### src/rtl/shift_row_serial.sv
// Byte-serial forward AES ShiftRows: buffers a column-major 16-byte state,
// then replays it in ShiftRows order over a second valid/ready stream.
module shift_row_serial #(
  parameter int BYTES = 16,
  parameter int CNT_W = 4
) (
  input  logic       clk,
  input  logic       rst,
  input  logic       flush,
  input  logic       in_valid,
  output logic       in_ready,
  input  logic [7:0] in_data,
  output logic       out_valid,
  input  logic       out_ready,
  output logic [7:0] out_data,
  output logic       out_last,
  output logic       busy
);

  localparam logic [0:0]       FILL     = 1'b0;
  localparam logic [0:0]       DRAIN    = 1'b1;
  localparam logic [CNT_W-1:0] LAST_IDX = CNT_W'(BYTES - 1);
  localparam logic [CNT_W-1:0] CNT_ONE  = CNT_W'(1);

  logic [0:0]       state_q, state_d;
  logic [CNT_W-1:0] in_cnt_q, in_cnt_d;
  logic [CNT_W-1:0] out_cnt_q, out_cnt_d;
  logic [7:0]       buf_q [BYTES];

  logic             in_fire;
  logic             out_fire;
  logic [1:0]       out_row;
  logic [1:0]       out_col;
  logic [1:0]       src_col;
  logic [CNT_W-1:0] src_idx;

  assign in_ready  = (state_q == FILL);
  assign out_valid = (state_q == DRAIN);
  assign in_fire   = in_valid & in_ready;
  assign out_fire  = out_valid & out_ready;

  // Output byte r+4c comes from row r of column (c+r) mod 4; the 2-bit add wraps.
  assign out_row = out_cnt_q[1:0];
  assign out_col = out_cnt_q[3:2];
  assign src_col = out_col + out_row;
  assign src_idx = {src_col, out_row};

  assign out_data = buf_q[src_idx];
  assign out_last = (state_q == DRAIN) && (out_cnt_q == LAST_IDX);
  assign busy     = !((state_q == FILL) && (in_cnt_q == '0));

  always_comb begin
    state_d   = state_q;
    in_cnt_d  = in_cnt_q;
    out_cnt_d = out_cnt_q;
    if (flush) begin
      state_d   = FILL;
      in_cnt_d  = '0;
      out_cnt_d = '0;
    end else begin
      case (state_q)
        FILL: begin
          if (in_fire) begin
            in_cnt_d = in_cnt_q + CNT_ONE;
            if (in_cnt_q == LAST_IDX) begin
              in_cnt_d = '0;
              state_d  = DRAIN;
            end
          end
        end
        DRAIN: begin
          if (out_fire) begin
            out_cnt_d = out_cnt_q + CNT_ONE;
            if (out_cnt_q == LAST_IDX) begin
              out_cnt_d = '0;
              state_d   = FILL;
            end
          end
        end
        default: begin
          state_d = FILL;
        end
      endcase
    end
  end

  always_ff @(posedge clk) begin
    if (rst) begin
      state_q   <= FILL;
      in_cnt_q  <= '0;
      out_cnt_q <= '0;
    end else begin
      state_q   <= state_d;
      in_cnt_q  <= in_cnt_d;
      out_cnt_q <= out_cnt_d;
    end
  end

  // Buffer has no reset; a byte arriving with flush or reset is dropped.
  always_ff @(posedge clk) begin
    if (!rst && !flush && in_fire) begin
      buf_q[in_cnt_q] <= in_data;
    end
  end

endmodule
### config.mk
export PLATFORM = asap7
export DESIGN_NAME = shift_row_serial
export DESIGN_NICKNAME = d
export VERILOG_FILES = /design/src/rtl/shift_row_serial.sv
export SDC_FILE = /design/constraint.sdc
export NUM_CORES = 1
export LEC_CHECK = 0
export BUFFER_PORTS_ARGS = -buffer_cell BUFx4_ASAP7_75t_R
export CORE_ASPECT_RATIO = 0.8
export CORE_UTILIZATION = 50
export CORNER = BC
export CTS_CLUSTER_SIZE = 10
export DETAILED_ROUTE_END_ITERATION = 10
export PLACE_DENSITY = 0.71
export SETUP_SLACK_MARGIN = 30.0
export SYNTH_ARGS = -nofsm -noshare
export SYNTH_HDL_FRONTEND = slang
export SYNTH_SLANG_ARGS = --single-unit
### constraint.sdc
# times in ps, capacitances in fF
create_clock -name clk -period 160 [get_ports clk]
set_input_delay 8 -clock clk [delete_from_list [all_inputs] [get_ports clk]]
set_output_delay 8 -clock clk [all_outputs]
set_load 10 [all_outputs]
==> run_results.csv, run 1 <==
group,metric,value,unit
synth,mappedNetlistArea,97.2,um^2
setup_path,worstRegToRegCells,7,
layout,final-instance-count-excl-fill,978,
pwr,peakVddDrop,13.7,mV
sta,hold_slack,3.11,ps
sta,setup_slack,-102,ps
setup_path,arrival,254,ps
clocking,clk_latency,62,ps
setup_path,critical_path.max_stage_delay,57,ps
die,num_io_pins,25,
pwr,leakagePower,103,nW
die,start_util,51.5,%
detailed_routing,routedWlPerCell,2.45,um
clocking,htreeDepth,4,
synth,yosys.cell_count.top_type,"DFFHQNx1",
synth,synth_common_cells,"DFFHQNx1, AO21x1, NAND2x1",
setup_path,cpMaxStageDelayCell,"DFFHQNx2",
synth,synth_top_area_cell,"DFFHQNx1",
place,port_buffers,24,
setup_path,cp.depth,5,
clocking,clkSinkCount,137,
sta,skew,3.20,ps
synth,ys_types,33,
die,placeableCoreArea,189,um^2
global_routing,grt_usage,11.3,%
min_path,min_path_type,"in2reg",
die,rows,45,
detailed_routing,via_per_inst,7.57,
global_routing,grt_pass1_wl,3.54,mm
synth,yosys_most_used_dff,"DFFHQNx1",
sta,worstMarginPinSlew,54.6,ps
run_status,failed_checks,"negative setup slack",
clocking,cts-root-buf,"BUFx4",
setup_path,r2r_setup_slack,-25,ps
setup_path,crit_type,"reg2out",
setup_path,worst-path-buf-inv,1,
clocking,clock_path_buffers,2,
setup_path,path_delay_family,"XOR/XNOR gates",
setup_path,critical_path_required,152,ps
global_routing,grt_start_max_net_pins,30,
synth,synth_area_leaders,"DFFHQNx1, AO21x1, NAND2x1",
place,hpwl,1.40,mm
synth,synth_top_area_share,41.1,%
synth,yosys_register_bits,137,
layout,area_growth,26.0,%
layout,nFillCells,841,
sta,fmax,3.82,GHz
layout,diodes,0,
detailed_routing,wirelength,2.39,mm
sta,setup-violations-final,144,
job,cap_violations,0,
sta,max_slew_margin,82.9,%
synth,yosys_warnings,1,
setup_path,rr_startpoint,"in_cnt_q[1]",
sta,rsz0062_at_grt,"yes",
die,die_area,255,um^2
clocking,clk_pin_slew,11,ps
global_routing,grt_pass1_vias,6547,
die,fp.dieH,14.5,um
setup_path,critPathLaunch,"out_cnt_q[1]",
place,gp_congestion,0.567,
sta,slew_violations,0,
synth,avgSynthCellArea,0.129,um^2
detailed_routing,firstDrtPassIters,4,
clocking,cts_tree,"done",
sta,finalHoldViolCount,0,
setup_path,cp_max_fo,6,
synth,async_flop_share,0,%
sta,fin_crit_sh,164,%
layout,fin_nets,888,
setup_path,r2r-end,"buf_q[5][2]",
detailed_routing,route.detailed.drc,0,
layout,final_util,64.8,%
setup_path,worst_setup_path_end_kind,"output port",
global_routing,grt-ovfl-total,0,
setup_path,crit_chain,"XNOR2x1, XNOR2x2, AOI221x1, AO32x2, BUFx6f",
run_status,status,"finished, violations left",
setup_path,crit_path_end,"out_data[1]",
die,die_width,17.6,um
place,place_inst,875,
synth,syn_inst,753,
synth,seq_area_frac_synth,41.1,%
detailed_routing,drt_iter0_markers,210,
detailed_routing,drtAntennaViolNets,0,
detailed_routing,vias,7406,
pwr,powerDensity,27100,nW/um^2
layout,drive_gt1_share,50.7,%
sta,period_needed,262,ps
synth,synth_fp_nets,766,
clocking,numCtsBuffers,17,
setup_path,cp-start-kind,"flip-flop",
[report_power, final]
group	leakage (nW)	switching, mW	total (mW)	internal [mW]
Combinational	77.5	0.178	0.400	0.222
Clock	5.47	0.529	1.51	0.985
Sequential	20.1	0.0455	1.41	1.36
[kinds of logic after synthesis]
family / count (synthesis) / synth area share, %
compound gates: 236 / 25.2
xor+xnor: 5 / 0.840
simple gates: 247 / 23.2
buf+inv: 128 / 9.75
flops: 137 / 41.1
[metrics by stage]
stage	setup slack [ps]	setup TNS (ps)	instance area, um^2	total power, mW
final	-102	-2739	123	3.32
after detailed placement	-44.0	-2101	104	1.78
after global routing	-107	-3286	123	3.38
after floorplan	-35.3	-2922	99.2	1.71
after CTS	-101	-2052	118	3.29
after global placement	-41.6	-1888	104	1.78
[metal layers]
layer	wire, um	vias to the layer above	global-route usage, %
M1	-	2786	-
M2	913	4054	27.5
M5	53	0	2.90
M7	0	-	0
M4	281	47	3.38
M6	0	0	0
M3	1150	519	21.4
[registers in the layout, summed over array words and instances (netlist names)]
| name | cells |
|---|---|
| buf_q | 128 |
| out_cnt_q | 4 |
| out_valid | 1 |
| in_cnt_q | 4 |
[cells in the final DEF, fill, tap and decap left out, types with 6 or more instances in the layout]
master	synthesis	layout
NAND2x1	86	15
BUFx2	25	39
OR5x1	8	8
NAND2x2	1	72
AND2x2	72	68
BUFx10	0	16
AO21x1	112	112
AO21x2	10	10
INVx1	65	62
AND3x1	61	61
OA21x2	72	72
AO32x2	0	8
BUFx4	0	14
BUFx12f	2	6
BUFx3	12	51
BUFx4f	5	10
DFFHQNx1	137	134
AOI221x1	8	8
BUFx6f	17	53
AOI22x1	24	24
[worst min-delay path by stage]
stage                    start  cells after the start  slack, ps           end
floorplan           in_data[0]                      2         19  buf_q[10][0]
global placement         flush                      3         40   in_cnt_q[2]
detailed placement       flush                      3         40   in_cnt_q[1]
CTS                 in_data[6]                      5        0.6  buf_q[10][6]
global route        in_data[0]                      5          2  buf_q[10][0]
finish                     rst                      5          3   in_cnt_q[2]
[cell type report]
class,count,area [um^2],area share (%)
flip-flops and latches,137,40.0,32.6
repair buffers,164,18.3,14.9
clock inverters,2,0.146,0.119
well taps,90,2.62,2.14
multi-input cells,489,52.7,43.0
inverters,66,2.99,2.44
clock buffers,30,5.74,4.69
[timing repair]
action                                  CTS  global route
setup buffers                            12            11
endpoints found under the setup margin  148           149
pin swaps                                38            28
gates cloned                             11             6
hold endpoints to repair                137             1
resized for setup                        88            60
hold buffers                             30             1
[worst min-delay path: cells and delay by family]
| kind | cells | cell delay (ps) |
|---|---|---|
| and+or+nand+nor | 2 | 22 |
| buffers and inverters | 3 | 45 |
Note: power is estimated with default switching activity, not from simulation.
==> run 2, diff against run 1 <==
==> constraint.sdc (replaced) <==
# times in ps, capacitances in fF
create_clock -name clk -period 160 [get_ports clk]
set_input_delay 16 -clock clk [delete_from_list [all_inputs] [get_ports clk]]
set_output_delay 16 -clock clk [all_outputs]
set_load 10 [all_outputs]
==> run_results.csv, run 2 (synthesis gave the netlist of run 1 again) <==
group,metric,value,unit
setup_path,critical_path_required,144,ps
pwr,powerDensity,28700,nW/um^2
detailed_routing,drt_iter0_markers,152,
global_routing,grt_pass1_vias,6510,
pwr,peakVddDrop,15.1,mV
sta,finalHoldViolCount,0,
setup_path,crit_type,"reg2out",
job,cap_violations,0,
min_path,min_to,"out_cnt_q[0]",
clocking,htreeDepth,4,
clocking,clock_path_buffers,2,
sta,max_slew_margin,85.4,%
sta,slew_violations,0,
setup_path,worstRegToRegCells,7,
detailed_routing,top_layer,"M5",
layout,top_register,"buf_q",
setup_path,cp-start-kind,"flip-flop",
sta,worstMarginPinSlew,46.8,ps
layout,layout_common_cells,"DFFHQNx1, AO21x1, OA21x2, AND2x2",
sta,setup-violations-final,144,
clocking,clk_latency,62,ps
min_path,holdCritStartpoint,"out_ready",
layout,diodes,0,
pwr,leakagePower,103,nW
clocking,clkSinkCount,137,
layout,final_util,64.8,%
sta,period_needed,270,ps
detailed_routing,firstDrtPassIters,4,
detailed_routing,wl_m4,251,um
clocking,clk_pin_slew,12,ps
setup_path,worst_setup_path_end_kind,"output port",
setup_path,cpMaxStageDelayCell,"DFFHQNx2",
clocking,numCtsBuffers,17,
setup_path,critical_path.max_stage_delay,57,ps
global_routing,grt_pass1_wl,3.48,mm
sta,fin_crit_sh,169,%
setup_path,path_delay_family,"compound AO/OA/AOI/OAI gates",
detailed_routing,wirelength,2.33,mm
sta,fmax,3.70,GHz
die,die_area,255,um^2
die,num_io_pins,25,
run_status,failed_checks,"negative setup slack",
setup_path,r2r_setup_slack,-27,ps
sta,rsz0062_at_grt,"yes",
sta,setup_slack,-110,ps
place,hpwl,1.41,mm
layout,drive_gt1_share,48.6,%
global_routing,grt_usage,11.1,%
die,rows,45,
sta,hold_slack,7.66,ps
setup_path,crit_top_cell,"BUFx6f",
min_path,hold_depth,5,
clocking,cts_tree,"done",
layout,largest_register_ffs,128,
layout,area_growth,25.9,%
detailed_routing,route.detailed.drc,0,
layout,nFillCells,843,
global_routing,grt-ovfl-total,0,
setup_path,cp_max_fo,19,
setup_path,worst-path-buf-inv,3,
die,start_util,51.5,%
sta,skew,3.75,ps
run_status,status,"finished, violations left",
min_path,min_path_type,"in2reg",
global_routing,grt_start_max_net_pins,30,
die,placeableCoreArea,189,um^2
setup_path,r2r-end,"buf_q[13][3]",
setup_path,rr_startpoint,"in_cnt_q[1]",
setup_path,crit_chain,"INVx2, BUFx6f, AO21x1, AOI221x1, AO32x2, BUFx6f",
place,gp_congestion,0.566,
die,die_width,17.6,um
layout,final_common_cell,"DFFHQNx1",
detailed_routing,wl_m3,1.14,mm
layout,fin_nets,888,
place,port_buffers,24,
die,fp.dieH,14.5,um
layout,largestRegisters,"buf_q (128), in_cnt_q (4), out_cnt_q (4)",
detailed_routing,routedWlPerCell,2.39,um
detailed_routing,routedLengthm2,906,um
detailed_routing,vias,7267,
detailed_routing,via_per_inst,7.43,
clocking,cts-root-buf,"BUFx4",
setup_path,arrival,254,ps
detailed_routing,drtAntennaViolNets,0,
[run 2: cell count changes in the layout (fill, tap and decap cells not counted), sizes merged]
cell  change
BUF       -5
INV       +5
[run 2: worst max path at each step]
stage          depth (start not counted)     endpoint  slack [ps]         start
2_1_floorplan                          7  buf_q[2][5]         -35     out_valid
3_3_place_gp                           7  out_data[0]         -50  out_cnt_q[1]
3_5_place_dp                           7  out_data[0]         -50  out_cnt_q[1]
4_1_cts                                6  out_data[5]        -109  out_cnt_q[1]
5_1_grt                                6  out_data[0]        -116  out_cnt_q[1]
6_report                               6  out_data[5]        -110  out_cnt_q[1]
[run 2: tightest hold or removal path: stages]
cell,delay (ps)
BUFx2,10
BUFx4,17
BUFx2,13
AO21x1,14
AND3x1,11
[run 2: per-stage QoR]
step           instances  cell area (um^2)  worst slack, ps  power [mW]  TNS (ps)
2_1_floorplan        753              99.2            -35.3        1.71     -2986
3_3_place_gp         880               105            -49.7        1.78     -1996
3_5_place_dp         880               105            -49.8        1.78     -2228
4_1_cts              964               119             -109        3.49     -2353
5_1_grt              978               122             -116        3.57     -3998
6_report             978               122             -110        3.51     -3427
[run 2: timing repair]
| action | 4_1_cts | 5_1_grt |
|---|---|---|
| cloned | 10 | 3 |
| setup buffers | 15 | 10 |
| endpoints found under the setup margin | 148 | 149 |
| hold buffers | 27 | 1 |
| resized for setup | 86 | 44 |
| endpoints found under the hold margin | 136 | 2 |
| pin swaps | 30 | 22 |
[run 2: cell type report]
type | instances | area (um^2) | area share (%)
Inverter | 66 | 3.02 | 2.46
Clock inverter | 7 | 0.671 | 0.548
Timing Repair Buffer | 164 | 18.5 | 15.1
Clock buffer | 25 | 6.09 | 4.98
Sequential cell | 137 | 40.0 | 32.7
Tap cell | 90 | 2.62 | 2.14
Multi-Input combinational cell | 489 | 51.5 | 42.1
[run 2: where the power goes]
part           switching (mW)  leakage (nW)  internal, mW
sequential             0.0387          20.2          1.36
clock                   0.588          6.51          1.13
combinational           0.178          75.9         0.216
[run 2: routing by layer]
metal,track usage (%),up-vias
M1,-,2787
M2,27.2,3993
M3,21.6,439
M4,2.54,48
M5,2.51,0
M6,0,0
M7,0,-
==> run 3, diff against run 2 <==
--- a/config.mk
+++ b/config.mk
@@ -11,6 +11,7 @@
 export CORNER = BC
 export CTS_CLUSTER_SIZE = 10
 export DETAILED_ROUTE_END_ITERATION = 10
+export GPL_TIMING_DRIVEN = 0
 export PLACE_DENSITY = 0.71
 export SETUP_SLACK_MARGIN = 30.0
 export SYNTH_ARGS = -nofsm -noshare
==> run_results.csv, run 3 (synthesis gave the netlist of run 1 again) <==
group,metric,value,unit
run_status,status,"finished, violations left",
run_status,failed_checks,"negative setup slack",
sta,skew,4.03,ps
global_routing,grt_pass1_vias,6771,
global_routing,grt-ovfl-total,0,
layout,final_common_cell,"DFFHQNx1",
die,fp.dieH,14.5,um
layout,top_register,"buf_q",
layout,layout_common_cells,"DFFHQNx1, AO21x1, BUFx6f, OA21x2, NAND2x2",
clocking,clkSinkCount,137,
setup_path,cp-start-kind,"flip-flop",
min_path,min_path_type,"in2reg",
clocking,cts-root-buf,"BUFx4",
layout,fin_nets,909,
detailed_routing,route.detailed.drc,0,
setup_path,critical_path_required,144,ps
clocking,clk_latency,62,ps
sta,finalHoldViolCount,0,
place,place_ws,-54.7,ps
die,placeableCoreArea,189,um^2
layout,regArea,40.0,um^2
sta,max_slew_margin,84.7,%
die,num_io_pins,25,
place,detailed_place.area,104,um^2
pwr,powerDensity,25300,nW/um^2
sta,setup_slack,-109,ps
clocking,cts_tree,"done",
pwr,leakagePower,115,nW
sta,setup-violations-final,145,
detailed_routing,drt_iter0_markers,125,
place,hpwl,1.58,mm
setup_path,crit_type,"reg2out",
min_path,hold_depth,5,
detailed_routing,routedWlPerCell,2.46,um
layout,multi_input_area,52.5,um^2
detailed_routing,wl_m3,1.20,mm
sta,hold_slack,7.92,ps
layout,largestRegisters,"buf_q (128), in_cnt_q (4), out_cnt_q (4)",
detailed_routing,wl_m4,278,um
sta,fmax,3.72,GHz
clocking,clk_pin_slew,13,ps
setup_path,cp_max_fo,7,
setup_path,worst_setup_path_end_kind,"output port",
die,die_area,255,um^2
die,rows,45,
layout,largest_register_ffs,128,
place,gp_congestion,0.595,
layout,nFillCells,875,
detailed_routing,vias,7472,
setup_path,worstRegToRegCells,8,
sta,rsz0062_at_grt,"yes",
layout,drive_gt1_share,51.9,%
sta,period_needed,269,ps
clocking,clock_path_buffers,2,
detailed_routing,via_per_inst,7.49,
global_routing,grt_start_max_net_pins,17,
layout,area_growth,31.2,%
die,die_width,17.6,um
layout,fin_area,128,um^2
setup_path,arrival,253,ps
sta,slew_violations,0,
clocking,htreeDepth,4,
detailed_routing,routedLengthm2,945,um
pwr,peakVddDrop,16.6,mV
sta,setup_tns,-3426,ps
job,cap_violations,0,
detailed_routing,firstDrtPassIters,4,
global_routing,grt_usage,11.8,%
place,port_buffers,23,
detailed_routing,drtAntennaViolNets,0,
pwr,finalPower,3.23,mW
clocking,numCtsBuffers,17,
sta,fin_crit_sh,168,%
sta,worstMarginPinSlew,48.9,ps
global_routing,grt_pass1_wl,3.70,mm
die,start_util,51.5,%
detailed_routing,wirelength,2.46,mm
layout,diodes,0,
run 3: repair_timing:
item,CTS,global route
pin swaps,29,20
gates cloned,13,1
setup endpoints to repair,148,149
hold buffers,25,0
resized for setup,128,53
hold endpoints to repair,56,0
setup buffers,53,9
run 3: report_power, final:
part           leakage, nW  internal (mW)  switching (mW)
registers             20.1           1.36          0.0461
logic                 90.3          0.228           0.186
clock network         4.94          0.878           0.525
run 3: per-layer routing:
metal	global-route usage, %	part of all wire, %	vias up
M4	3.11	11	37
M7	0	0	-
M3	23.3	49	486
M2	29.0	38	4122
M5	2.15	1.4	0
M1	-	-	2827
M6	0	0	0
run 3: area by class of cell:
type	instances	share of cell area (%)
multi-input cells	488	41.1
flip-flops and latches	137	31.3
repair buffers	124	12.1
plain buffers	62	6.78
clock buffers	27	3.98
inverters	66	2.41
well taps	90	2.06
clock inverters	4	0.229
run 3: worst paths after layout:
| path | slack (ps) | to | startpoint |
|---|---|---|---|
| worst max-delay path | -109 | out_data[6] | out_cnt_q[1] |
| worst min register to register | 45 | buf_q[2][1] | buf_q[2][1] |
| worst max register to register | -30 | buf_q[1][5] | out_valid |
| worst min-delay path | 8 | out_cnt_q[1] | rst |
run 3: worst max-delay path, stage by stage (launching register included):
cell and delay [ps]:
DFFHQNx1 39, BUFx6f 17, XNOR2x1 17, XNOR2x2 38
BUFx6f 19, AOI221x1 11, AO32x2 27, BUFx6f 17
run 3: stage by stage:
stage	std cells	util, %
finish	998	67.5
global route	998	67.5
CTS	988	65.4
detailed placement	866	55.1
global placement	866	55.1
floorplan	753	-
